$ cat src/rtl/gmii_rx.sv
// rtl/gmii_rx.sv - GMII receive framer: strips preamble/SFD, emits payload bytes with sof/eof/err/len.
module gmii_rx #(
    parameter int unsigned MAX_LEN = 1522
) (
    input  logic        clk,
    input  logic        i_reset_n,
    input  logic        i_rx_dv,
    input  logic        i_rx_er,
    input  logic [7:0]  i_rxd,
    output logic [7:0]  o_data,
    output logic        o_dv,
    output logic        o_sof,
    output logic        o_eof,
    output logic        o_err,
    output logic [15:0] o_len,
    output logic        o_drop
);

    typedef enum logic [1:0] {IDLE, PREAMBLE, DATA, DROP} state_t;

    localparam logic [7:0] PRE_BYTE = 8'h55;
    localparam logic [7:0] SFD_BYTE = 8'hD5;

    state_t      state_q;
    logic        dv_q, er_q;
    logic [7:0]  rxd_q;
    logic        stage_vld_q;
    logic [7:0]  hold_q;
    logic        hold_vld_q;
    logic        first_q;
    logic        err_q;
    logic [15:0] cnt_q;

    logic [15:0] cnt_d;
    logic        too_long;

    assign cnt_d    = (cnt_q == 16'hFFFF) ? cnt_q : cnt_q + 16'd1;
    assign too_long = ({1'b0, cnt_q} > 17'(MAX_LEN));

    // stage_vld_q keeps the reset value of dv_q from being mistaken for a real
    // dv-low, so a frame in flight at reset release is swallowed by DROP.
    always_ff @(posedge clk or negedge i_reset_n) begin
        if (!i_reset_n) begin
            state_q     <= DROP;
            dv_q        <= 1'b0;
            er_q        <= 1'b0;
            rxd_q       <= 8'h00;
            stage_vld_q <= 1'b0;
            hold_q      <= 8'h00;
            hold_vld_q  <= 1'b0;
            first_q     <= 1'b0;
            err_q       <= 1'b0;
            cnt_q       <= 16'h0000;
            o_data      <= 8'h00;
            o_dv        <= 1'b0;
            o_sof       <= 1'b0;
            o_eof       <= 1'b0;
            o_err       <= 1'b0;
            o_len       <= 16'h0000;
            o_drop      <= 1'b0;
        end else begin
            dv_q        <= i_rx_dv;
            er_q        <= i_rx_er;
            rxd_q       <= i_rxd;
            stage_vld_q <= 1'b1;

            o_data <= 8'h00;
            o_dv   <= 1'b0;
            o_sof  <= 1'b0;
            o_eof  <= 1'b0;
            o_err  <= 1'b0;
            o_len  <= 16'h0000;
            o_drop <= 1'b0;

            case (state_q)
                IDLE: begin
                    if (dv_q) begin
                        if (er_q) begin
                            state_q <= DROP;
                            o_drop  <= 1'b1;
                        end else if (rxd_q == PRE_BYTE) begin
                            state_q <= PREAMBLE;
                        end else if (rxd_q == SFD_BYTE) begin
                            state_q    <= DATA;
                            cnt_q      <= 16'h0000;
                            hold_vld_q <= 1'b0;
                            first_q    <= 1'b1;
                            err_q      <= 1'b0;
                        end else begin
                            state_q <= DROP;
                            o_drop  <= 1'b1;
                        end
                    end
                end
                PREAMBLE: begin
                    if (!dv_q) begin
                        state_q <= IDLE;
                        o_drop  <= 1'b1;
                    end else if (er_q) begin
                        state_q <= DROP;
                        o_drop  <= 1'b1;
                    end else if (rxd_q == SFD_BYTE) begin
                        state_q    <= DATA;
                        cnt_q      <= 16'h0000;
                        hold_vld_q <= 1'b0;
                        first_q    <= 1'b1;
                        err_q      <= 1'b0;
                    end else if (rxd_q != PRE_BYTE) begin
                        state_q <= DROP;
                        o_drop  <= 1'b1;
                    end
                end
                DATA: begin
                    if (dv_q) begin
                        if (hold_vld_q) begin
                            o_dv    <= 1'b1;
                            o_data  <= hold_q;
                            o_sof   <= first_q;
                            first_q <= 1'b0;
                        end
                        hold_q     <= rxd_q;
                        hold_vld_q <= 1'b1;
                        cnt_q      <= cnt_d;
                        if (er_q) err_q <= 1'b1;
                    end else begin
                        state_q    <= IDLE;
                        hold_vld_q <= 1'b0;
                        if (hold_vld_q) begin
                            o_dv   <= 1'b1;
                            o_data <= hold_q;
                            o_sof  <= first_q;
                            o_eof  <= 1'b1;
                            o_len  <= cnt_q;
                            o_err  <= err_q | too_long;
                        end else begin
                            o_drop <= 1'b1;
                        end
                    end
                end
                DROP: begin
                    if (stage_vld_q && !dv_q) state_q <= IDLE;
                end
                default: state_q <= DROP;
            endcase
        end
    end

endmodule

$ cat config.mk
export PLATFORM = ihp-sg13g2
export DESIGN_NAME = gmii_rx
export DESIGN_NICKNAME = d
export VERILOG_FILES = /design/src/rtl/gmii_rx.sv
export SDC_FILE = /design/constraint.sdc
export NUM_CORES = 1
export LEC_CHECK = 0
export BUFFER_PORTS_ARGS = -buffer_cell sg13g2_buf_4
export CAP_MARGIN = 20
export CORE_AREA = 18 18 145 148
export CTS_CLUSTER_DIAMETER = 40
export DETAILED_ROUTE_END_ITERATION = 8
export DIE_AREA = 0 0 163 166
export PLACE_DENSITY = 0.55
export SYNTH_ARGS = -nofsm -noshare
export SYNTH_HDL_FRONTEND = slang
export SYNTH_SLANG_ARGS = --single-unit
$ cat constraint.sdc
create_clock -name clk -period 2.1 [get_ports clk]
set_input_delay 0.21 -clock clk [delete_from_list [all_inputs] [get_ports clk]]
set_output_delay 0.21 -clock clk [all_outputs]
set_load 0.03 [all_outputs]
$ cat ihp-sg13g2_excerpts/config.mk
# From ihp-sg13g2/config.mk (excerpt)
# A value set with ?= is a default, which the design's own settings replace.
export DONT_USE_CELLS += \
sg13g2_lgcp_1 \
sg13g2_sighold \
sg13g2_slgcp_1 \
sg13g2_dfrbp_2
export IO_PLACER_V ?= Metal2
export IO_PLACER_H ?= Metal3
export MIN_ROUTING_LAYER    ?= Metal2
export MAX_ROUTING_LAYER    ?= Metal5
$ cat ihp-sg13g2_excerpts/tech.lef
# From ihp-sg13g2/lef/sg13g2_tech.lef (excerpt)
LAYER Metal2
  TYPE ROUTING ;
  DIRECTION VERTICAL ;
  PITCH 0.48 ;
  WIDTH 0.20 ;
END Metal2
LAYER Metal3
  TYPE ROUTING ;
  DIRECTION HORIZONTAL ;
  PITCH 0.42 ;
  WIDTH 0.20 ;
END Metal3
LAYER Metal4
  TYPE ROUTING ;
  DIRECTION VERTICAL ;
  PITCH 0.48 ;
  WIDTH 0.20 ;
END Metal4
LAYER Metal5
  TYPE ROUTING ;
  DIRECTION HORIZONTAL ;
  PITCH 0.42 ;
  WIDTH 0.20 ;
END Metal5
# From ihp-sg13g2/lef/sg13g2_stdcell.lef (excerpt)
SITE CoreSite
  CLASS CORE ;
  SIZE 0.48 BY 3.78 ;
END CoreSite
$ cat ihp-sg13g2_excerpts/setRC.tcl
# From ihp-sg13g2/setRC.tcl (excerpt)
# Resistance in kohm and capacitance in pF, per um of wire. Final timing uses extracted values instead.
set_layer_rc -layer Metal2 -resistance 2.53519E-03 -capacitance 1.69121E-04
set_layer_rc -layer Metal3 -resistance 1.54329E-03 -capacitance 1.82832E-04
set_layer_rc -layer Metal4 -resistance 6.31424E-04 -capacitance 1.66454E-04
set_layer_rc -layer Metal5 -resistance 6.84051E-04 -capacitance 8.57431E-05
set_wire_rc -signal -resistance 2.07259E-03 -capacitance 1.73072E-04
set_wire_rc -clock -resistance 2.48603E-03 -capacitance 1.44812E-04
$ cat ihp-sg13g2_excerpts/cells.lib
/* Parts of the Liberty data used for synthesis and timing (excerpt, values as in the source).
   Cells: for some kinds of gate, the type with the most total area after synthesis of run 1. It
   also covers part of the worst setup path after layout of run 1. Delay tables are given for some
   arcs of that path. Where several tables fit an arc's edges, the slowest sets its delay; tables
   that set no delay on this path are left out. The other tables are samples, cut to their first
   index points. Other cells, attributes and tables are omitted. */
/* ihp-sg13g2/lib/sg13g2_stdcell_typ_1p20V_25C.lib */
library (sg13g2_stdcell_typ_1p20V_25C) {
  delay_model : table_lookup;
  capacitive_load_unit (1,pf);
  leakage_power_unit : "1pW";
  time_unit : "1ns";
  voltage_unit : "1V";
  input_threshold_pct_fall : 50;
  input_threshold_pct_rise : 50;
  nom_temperature : 25;
  nom_voltage : 1.2;
  output_threshold_pct_fall : 50;
  output_threshold_pct_rise : 50;
  slew_lower_threshold_pct_fall : 20;
  slew_lower_threshold_pct_rise : 20;
  slew_upper_threshold_pct_fall : 80;
  slew_upper_threshold_pct_rise : 80;
  operating_conditions (sg13g2_stdcell_typ_1p20V_25C) {
    process : 1;
    temperature : 25;
    voltage : 1.2;
  }
  lu_table_template (TIMING_DELAY_7x7ds1) {
    variable_1 : input_net_transition;
    variable_2 : total_output_net_capacitance;
  }
  power_lut_template (passive_POWER_7x1ds1) {
    variable_1 : input_transition_time;
  }
  cell (sg13g2_a221oi_1) {
    area : 14.5152;
    pin (Y) {
      direction : "output";
      function : "!((A1*A2)+(B1*B2)+C1)";
      max_capacitance : 0.3;
      timing () {
        related_pin : "A1";
        timing_sense : negative_unate;
        timing_type : combinational;
        when : "(A2 * !B1 * !B2 * !C1)";
        cell_fall (TIMING_DELAY_7x7ds1) {
          index_1 ("0.0186, 0.0966, 0.174, 0.3294, 0.6408, 1.263, 2.5074");
          index_2 ("0.001, 0.0234, 0.039, 0.0648, 0.108, 0.18, 0.3");
          values ( \
            "0.0513112, 0.151401, 0.216943, 0.323935, 0.502083, 0.797444, 1.28912", \
            "0.0874307, 0.193523, 0.25923, 0.36619, 0.54412, 0.839857, 1.33134", \
            "0.111719, 0.232021, 0.300224, 0.408135, 0.586031, 0.881494, 1.37388", \
            "0.147314, 0.294523, 0.372509, 0.488092, 0.669152, 0.964636, 1.45568", \
            "0.197578, 0.389442, 0.485829, 0.623048, 0.824796, 1.13196, 1.62447", \
            "0.264848, 0.524419, 0.650969, 0.827479, 1.07415, 1.42764, 1.95458", \
            "0.351872, 0.70733, 0.880998, 1.11602, 1.44133, 1.88687, 2.51316" \
          );
        }
      }
    }
    pin (A1) {
      direction : "input";
      capacitance : 0.00296655;
    }
    pin (A2) {
      direction : "input";
      capacitance : 0.00300247;
    }
    pin (B1) {
      direction : "input";
      capacitance : 0.00292453;
    }
    pin (B2) {
      direction : "input";
      capacitance : 0.00302059;
    }
    pin (C1) {
      direction : "input";
      capacitance : 0.0028559;
    }
  }
  cell (sg13g2_and2_1) {
    area : 9.072;
    cell_leakage_power : 137.61;
    pin (X) {
      direction : "output";
      function : "(A*B)";
      max_capacitance : 0.3;
    }
    pin (A) {
      direction : "input";
      capacitance : 0.00254256;
    }
    pin (B) {
      direction : "input";
      capacitance : 0.00253612;
    }
  }
  cell (sg13g2_dfrbpq_1) {
    area : 48.9888;
    cell_leakage_power : 510.516;
    pin (Q) {
      direction : "output";
      function : "IQ";
      max_capacitance : 0.3;
    }
    pin (CLK) {
      direction : "input";
      capacitance : 0.00276968;
      internal_power () {
        rise_power (passive_POWER_7x1ds1) {
          index_1 ("0.0186, 0.0966, 0.174");
          values ( \
            "0.0110468, 0.0106605, 0.0106869" \
          );
        }
      }
    }
    pin (D) {
      direction : "input";
      capacitance : 0.00141962;
    }
    pin (RESET_B) {
      direction : "input";
      capacitance : 0.00508666;
    }
    ff (IQ,IQN) {
      clear : "RESET_B'";
      clocked_on : "CLK";
      next_state : "D";
    }
  }
  cell (sg13g2_mux2_1) {
    area : 18.144;
    cell_leakage_power : 246.339;
    pin (X) {
      direction : "output";
      function : "(!S*A0)+(S*A1)";
      max_capacitance : 0.3;
    }
    pin (A0) {
      direction : "input";
      capacitance : 0.00278055;
    }
    pin (A1) {
      direction : "input";
      capacitance : 0.00288461;
    }
    pin (S) {
      direction : "input";
      capacitance : 0.00505031;
    }
  }
  cell (sg13g2_nand4_1) {
    area : 10.8864;
    pin (Y) {
      direction : "output";
      function : "!(A*B*C*D)";
      max_capacitance : 0.3;
      timing () {
        related_pin : "D";
        timing_sense : negative_unate;
        timing_type : combinational;
        cell_fall (TIMING_DELAY_7x7ds1) {
          index_1 ("0.0186, 0.0966, 0.174, 0.3294, 0.6408, 1.263, 2.5074");
          index_2 ("0.001, 0.0234, 0.039, 0.0648, 0.108, 0.18, 0.3");
          values ( \
            "0.0829563, 0.26089, 0.383439, 0.585524, 0.924268, 1.4886, 2.429", \
            "0.108794, 0.289985, 0.412895, 0.615797, 0.954387, 1.51909, 2.45905", \
            "0.1265, 0.313436, 0.436884, 0.639755, 0.978807, 1.54337, 2.48389", \
            "0.15249, 0.354015, 0.480567, 0.684932, 1.02435, 1.58912, 2.53059", \
            "0.187634, 0.422377, 0.557601, 0.77073, 1.11463, 1.68012, 2.62139", \
            "0.228723, 0.531543, 0.685669, 0.918641, 1.28188, 1.86062, 2.80524", \
            "0.284925, 0.693449, 0.885356, 1.15815, 1.56272, 2.18255, 3.1595" \
          );
        }
      }
    }
    pin (A) {
      direction : "input";
      capacitance : 0.00287103;
    }
    pin (B) {
      direction : "input";
      capacitance : 0.00301034;
    }
    pin (C) {
      direction : "input";
      capacitance : 0.00302907;
    }
    pin (D) {
      direction : "input";
      capacitance : 0.00299934;
    }
  }
}
# The excerpt's cells in the synthesized netlist of run 1
# synth_cell_usage
lib_cell	count	area_um2
dfrbpq_1	69	3380.2
and2_1	25	226.8
mux2_1	11	199.6
nand4_1	4	43.5
a221oi_1	1	14.5
types not in the excerpt (24)	125	1135.7
all cells	235	5000.3

# Worst setup path after layout of run 1, arc by arc
# Extracted parasitics: loads include the wires, and delays are computed at the effective capacitance, not at the whole load.
# layout_path_start
path_type	register -> register
launch_clk_at_ns	0.3300
# layout_path_arcs
lib_cell	pins	edges	input_wire_delay_ns	in_slew_ns	fanout	load_pF	arc_delay_ns	t_out_ns
dfrbpq_1	CLK to Q	rise to fall	0.0000	0.0314	2	0.0129	0.1895	0.5195
nand2b_1	A_N to Y	fall to fall	0.0001	0.0479	1	0.0078	0.1038	0.6235
nor4_2	A to Y	fall to rise	0.0001	0.0587	5	0.0243	0.2642	0.8877
nand4_1	D to Y	rise to fall	0.0005	0.2542	4	0.0286	0.3760	1.2642
a21oi_2	A1 to Y	fall to rise	0.0005	0.3412	8	0.0392	0.2563	1.5209
a221oi_1	A1 to Y	rise to fall	0.0007	0.2158	1	0.0031	0.1330	1.6547
# layout_path_end
t_arrival_ns	1.6547
required_ns	2.2956
path_slack_ns	0.6409

==> results of run 1 <==
metal layers:
metal	up-vias	wire [um]	track usage, %
Metal4	0	159	0
Metal1	1021	-	-
Metal3	29	3570	7.03
Metal5	-	0	0
Metal2	854	4560	11.2
flip-flops by register name, summed over array words and instances (netlist names), 2 cells and up:
| register | count |
|---|---|
| o_data | 8 |
| state_q | 2 |
| rxd_q | 8 |
| cnt_q | 16 |
| o_len | 16 |
| hold_q | 8 |
cells by family (layout without fill, tap and decap cells):
kind of cell | Yosys count | after routing | share of synthesized area, %
buf+inv | 21 | 110 | 2.65
compound gates | 41 | 41 | 8.34
flops | 69 | 69 | 67.6
mux | 12 | 12 | 4.39
other cells | 1 | 1 | 0.145
simple gates | 91 | 91 | 16.9
cells in the final DEF (no fill, tap or decap), drive strengths merged:
| cell | count |
|---|---|
| a21o | 7 |
| dlygate4sd3 | 10 |
| mux2 | 12 |
| nand4 | 4 |
| inv | 25 |
| or4 | 1 |
| nor2b | 2 |
| nor4 | 2 |
| nand3 | 4 |
| o21ai | 16 |
| dfrbpq | 69 |
| nand2b | 3 |
| nor3 | 8 |
| nand3b | 3 |
| a22oi | 4 |
| and4 | 2 |
| and2 | 25 |
| buf | 75 |
| nor2 | 22 |
| nand2 | 9 |
| and3 | 2 |
| a21oi | 13 |
| or2 | 4 |
| tiehi | 1 |
| a221oi | 1 |
timing repair:
action	in CTS	in global routing
endpoints found under the hold margin	10	0
setup buffers	0	0
hold buffers	10	0
power breakdown:
part | total, uW | internal (uW) | switching [uW]
logic | 255 | 121 | 135
clock network | 950 | 589 | 360
registers | 2000 | 1940 | 53.8
cell type report:
| class | count | area (sq um) |
|---|---|---|
| fillers | 999 | 10000 |
| clock buffers | 17 | 392 |
| flip-flops and latches | 69 | 3380 |
| clock inverters | 11 | 59.9 |
| tie cells | 1 | 7.26 |
| multi-input cells | 144 | 1480 |
| repair buffers | 68 | 876 |
| inverters | 14 | 76.2 |
how the worst min path moves through the flow:
stage	to	cells after the start
4_1_cts	o_len[3]	1
5_1_grt	o_len[3]	1
3_5_place_dp	o_data[7]	1
2_1_floorplan	dv_q	0
3_3_place_gp	o_data[7]	1
6_report	o_len[3]	1
stage by stage:
| stage | cells | cell area [sq um] | total power (uW) |
|---|---|---|---|
| after floorplan | 235 | 5000 | 2150 |
| after global placement | 286 | 5660 | 2260 |
| after detailed placement | 286 | 5660 | 2260 |
| after CTS | 324 | 6270 | 3230 |
| after global routing | 324 | 6270 | 3320 |
| final | 324 | 6270 | 3200 |
==> flow_summary.toml, run 1 <==
[critical_path]
crit_chain = "nand2b_1 -> nor4_2 -> nand4_1 -> a21oi_2 -> a221oi_1"
r2r_start = "er_q"
crit_cells = 5
crit_path_end_kind = "flip-flop"
timing.rr.end = "cnt_q[7]"
cp_top_family = "simple AND/OR/NAND/NOR gates"
cp-startpoint = "er_q"
cp-start-kind = "flip-flop"
crit_fanout = 8
critPathArrivalTime_ps = 1650
crit_required_ps = 2300
cp.buffers_inverters = 0
path_class = "flip-flop to flip-flop"
r2r_slack_ps = 640
critPathMaxStageDelay_ps = 380
slowest_stage = "nand4_1"
cp-endpoint = "cnt_q[7]"
r2r_cells = 5

[placed_design]
gp_congestion = 0.455
io_buffers = 40
dpl.hpwl_um = 5970
dp_slack_ps = 605

[pwr]
power_density_nw_per_um2 = 511
leakage_uw = 0.667
ir_worst_vdd_mv = 5.47

[sta]
finalCritPeriodShare_pct = 69.5
fmax_mhz = 685
period_minus_slack_ps = 1460
tightest_slew_ps = 385
hold_viol_final = 0
fin_setup_tns_ps = 0
slew_headroom_pct = 84.7
fin_worst_skew_ps = 4.77
drv_fanout = 1
grt_setup_unrepaired = "false"
finalMaxSlewViolations = 0
whs_ps = 64.5
setup_slack_ps = 641
setup_viol = 0

[outcome]
outcome = "finished, violations left"
violations = "max-fanout violations"

[routing]
first_pass_iters = 4
drt_iter0_drc = 57
ant_nets = 0
vias = 1904
drt_wl_total_um = 8290
drc = 0
wl_per_cell_um = 25.6
vias_per_cell = 5.88

[floorplanning]
coreArea_sq_um = 16300
num_io_pins = 41
dieWidth_um = 163
chipHeight_um = 166
start_util_pct = 30.7
nWellTaps = 0
rows = 34
dieArea_sq_um = 27100

[finish]
fin_nets = 327
area_delta_synth_final_pct = 25.4
antenna_cells = 0
drive_gt1_share_pct = 19.8
post-route-util_pct = 38.5

[cts]
cts.clk_slew.worst_paths_ps = 40
clock-sinks = 69
clock-root-buffer = "buf_4"
clk_path_buf_depth = 2
cts_resized = 0
h-tree-depth = 4
cts_buffers = 17
clk_latency_ps = 330
cts_tree = "built"

[synthesis]
synth_top_cell_area_share_pct = 67.6
yosysMostFrequentCell = "dfrbpq_1"
ys.flop_type = "dfrbpq_1"
yosys_warnings = 1
synth_area_per_cell_sq_um = 21.3
syn_inst = 235
syn_area_sq_um = 5000
yosys.area.top_type = "dfrbpq_1"
syn_nets = 247
synth.area.top_cells = "dfrbpq_1 (68%), and2_1 (4.5%), mux2_1 (4.0%)"
ys_seq_area_share_pct = 67.6
ys_ff_latch = 69
yosys-top-cells-count = "dfrbpq_1 (69), and2_1 (25), nor2_1 (22)"
yosys.cell_types.count = 29

[grt]
grt.total_usage_pct = 4.46
grt_pass1_vias = 2068
grt_pass1_wl_um = 13400
grt_max_degree = 17
grt_overflow = 0
antenna_found_initial = 0

[hold_path]
hp-class = "primary input to async pin"

[flow_run]
maxCapViolations = 0
Power figures use the tool's default switching activity.
==> run 2: changes to the inputs <==
--- a/config.mk
+++ b/config.mk
@@ -11,7 +11,7 @@
 export CTS_CLUSTER_DIAMETER = 40
 export DETAILED_ROUTE_END_ITERATION = 8
 export DIE_AREA = 0 0 163 166
-export PLACE_DENSITY = 0.55
+export PLACE_DENSITY = 0.57
 export SYNTH_ARGS = -nofsm -noshare
 export SYNTH_HDL_FRONTEND = slang
 export SYNTH_SLANG_ARGS = --single-unit
==> constraint.sdc (replaced) <==
create_clock -name clk -period 1.3 [get_ports clk]
set_input_delay 0.13 -clock clk [delete_from_list [all_inputs] [get_ports clk]]
set_output_delay 0.13 -clock clk [all_outputs]
set_load 0.03 [all_outputs]
==> flow_summary.toml, run 2 (synthesis results as in run 1) <==
[grt]
antenna_found_initial = 0
grt_overflow = 0
grt.total_usage_pct = 4.34
grt_pass1_vias = 2079
grt_pass1_wl_um = 13100
grt_max_degree = 17

[finish]
final_cell_mix = "dfrbpq_1 (69), buf_4 (41), buf_1 (28), and2_1 (25), inv_1 (25)"
fin_area_sq_um = 6400
antenna_cells = 0
drive_gt1_share_pct = 20.0
reg_top3 = "cnt_q x16, o_len x16"
stdcell_count = 340
fin_nets = 343
nFillCells = 1024
area_delta_synth_final_pct = 28.1
final_common_cell = "dfrbpq_1"

[pwr]
netSwitchingFraction_pct = 17.1
intPower_uw = 4300
leakage_uw = 0.653
sequentialPowerShare_pct = 62.1
p_sw_uw = 885
combinationalPowerShare_pct = 8.4
power_uw = 5180
power_density_nw_per_um2 = 810
p_clk_share_pct = 29.6
ir_worst_vdd_mv = 9.46

[sta]
fmax_mhz = 826
fin_setup_tns_ps = 0
grt_setup_unrepaired = "false"
finalCritPeriodShare_pct = 93.1
period_minus_slack_ps = 1210
tightest_slew_ps = 238
setup_viol = 0
fin_worst_skew_ps = 4.70
finalMaxSlewViolations = 0
hold_viol_final = 0
slew_headroom_pct = 90.5
drv_fanout = 1
setup_slack_ps = 89.6

[routing]
drc = 0
drt_iter0_drc = 61
vias = 1910
drt_wl_total_um = 8130
wl_per_cell_um = 23.9
ant_nets = 0
vias_per_cell = 5.62
first_pass_iters = 4

[outcome]
outcome = "finished, violations left"
violations = "max-fanout violations"

[floorplanning]
dieWidth_um = 163
start_util_pct = 30.7
nWellTaps = 0
num_io_pins = 41
rows = 34
coreArea_sq_um = 16300
dieArea_sq_um = 27100
chipHeight_um = 166

[placed_design]
dpl.hpwl_um = 5940
dpl_cell_area_sq_um = 5750
gp_congestion = 0.454
dp_slack_ps = 14.2
io_buffers = 40
place_inst = 298

[cts]
clock-sinks = 69
cts_tree = "built"
clock-root-buffer = "buf_4"
clk_path_buf_depth = 2
clk_latency_ps = 330
h-tree-depth = 4
cts_resized = 0
cts_buffers = 17
cts.clk_slew.worst_paths_ps = 30

[critical_path]
timing.rr.end = "cnt_q[12]"
path_class = "flip-flop to flip-flop"
crit_required_ps = 1520
crit_fanout = 3
r2r_cells = 6
cp-start-kind = "flip-flop"
r2r_slack_ps = 90
r2r_start = "cnt_q[6]"
crit_path_end_kind = "flip-flop"
critPathArrivalTime_ps = 1430

[hold_path]
worstHoldEndpoint = "rxd_q[7]"
whs_path_depth = 2
hp-class = "primary input to flip-flop"
hold_start = "i_rxd[7]"

[flow_run]
maxCapViolations = 0
-- run 2: critical path, stage by stage, from the launching register on --
cell      delay (ps)
dfrbpq_1         200
nand4_1          180
buf_1            130
nor3_2           130
and4_1           200
mux2_1           160
a21o_1           100
-- run 2: routing by layer --
| layer | GRT usage [%] | wire (um) | vias to the layer above |
|---|---|---|---|
| Metal1 | - | - | 1055 |
| Metal3 | 6.80 | 3450 | 21 |
| Metal5 | 0 | 0 | - |
| Metal2 | 11.0 | 4570 | 834 |
| Metal4 | 0 | 118 | 0 |
-- run 2: power groups by stage --
stage,Combinational (uW),Sequential [uW],Clock (uW)
2_1_floorplan,217,3260,0
6_report,434,3220,1530
4_1_cts,438,3220,1570
5_1_grt,485,3240,1660
3_5_place_dp,415,3250,0
3_3_place_gp,413,3250,0
-- run 2: cell type report --
| class | instances | area (sq um) | share of cell area, % |
|---|---|---|---|
| multi-input combinational | 144 | 1480 | 23.1 |
| sequential | 69 | 3380 | 52.8 |
| clock inverter | 11 | 59.9 | 0.935 |
| clock buffer | 17 | 392 | 6.12 |
| inverter | 14 | 76.2 | 1.19 |
| timing repair buffer | 84 | 1010 | 15.8 |
| tie | 1 | 7.26 | 0.113 |
-- run 2: worst max-delay path by stage --
stage	start	to	slack [ps]
CTS	er_q	cnt_q[7]	4
global placement	er_q	cnt_q[7]	70
finish	cnt_q[6]	cnt_q[12]	90
global route	cnt_q[6]	cnt_q[10]	20
floorplan	cnt_q[0]	cnt_q[12]	140
detailed placement	er_q	cnt_q[7]	10
-- run 2: timing repair --
action	4_1_cts	5_1_grt
endpoints found under the setup margin	0	14
setup buffers	0	3
hold buffers	11	0
hold endpoints to repair	11	0
-- run 2: through the flow --
stage | hold slack, ps | util, %
after global placement | 222 | 35.3
after floorplan | 162 | -
after detailed placement | 222 | 35.3
final | 265 | 39.3
after global routing | 238 | 39.3
after CTS | 251 | 39.2
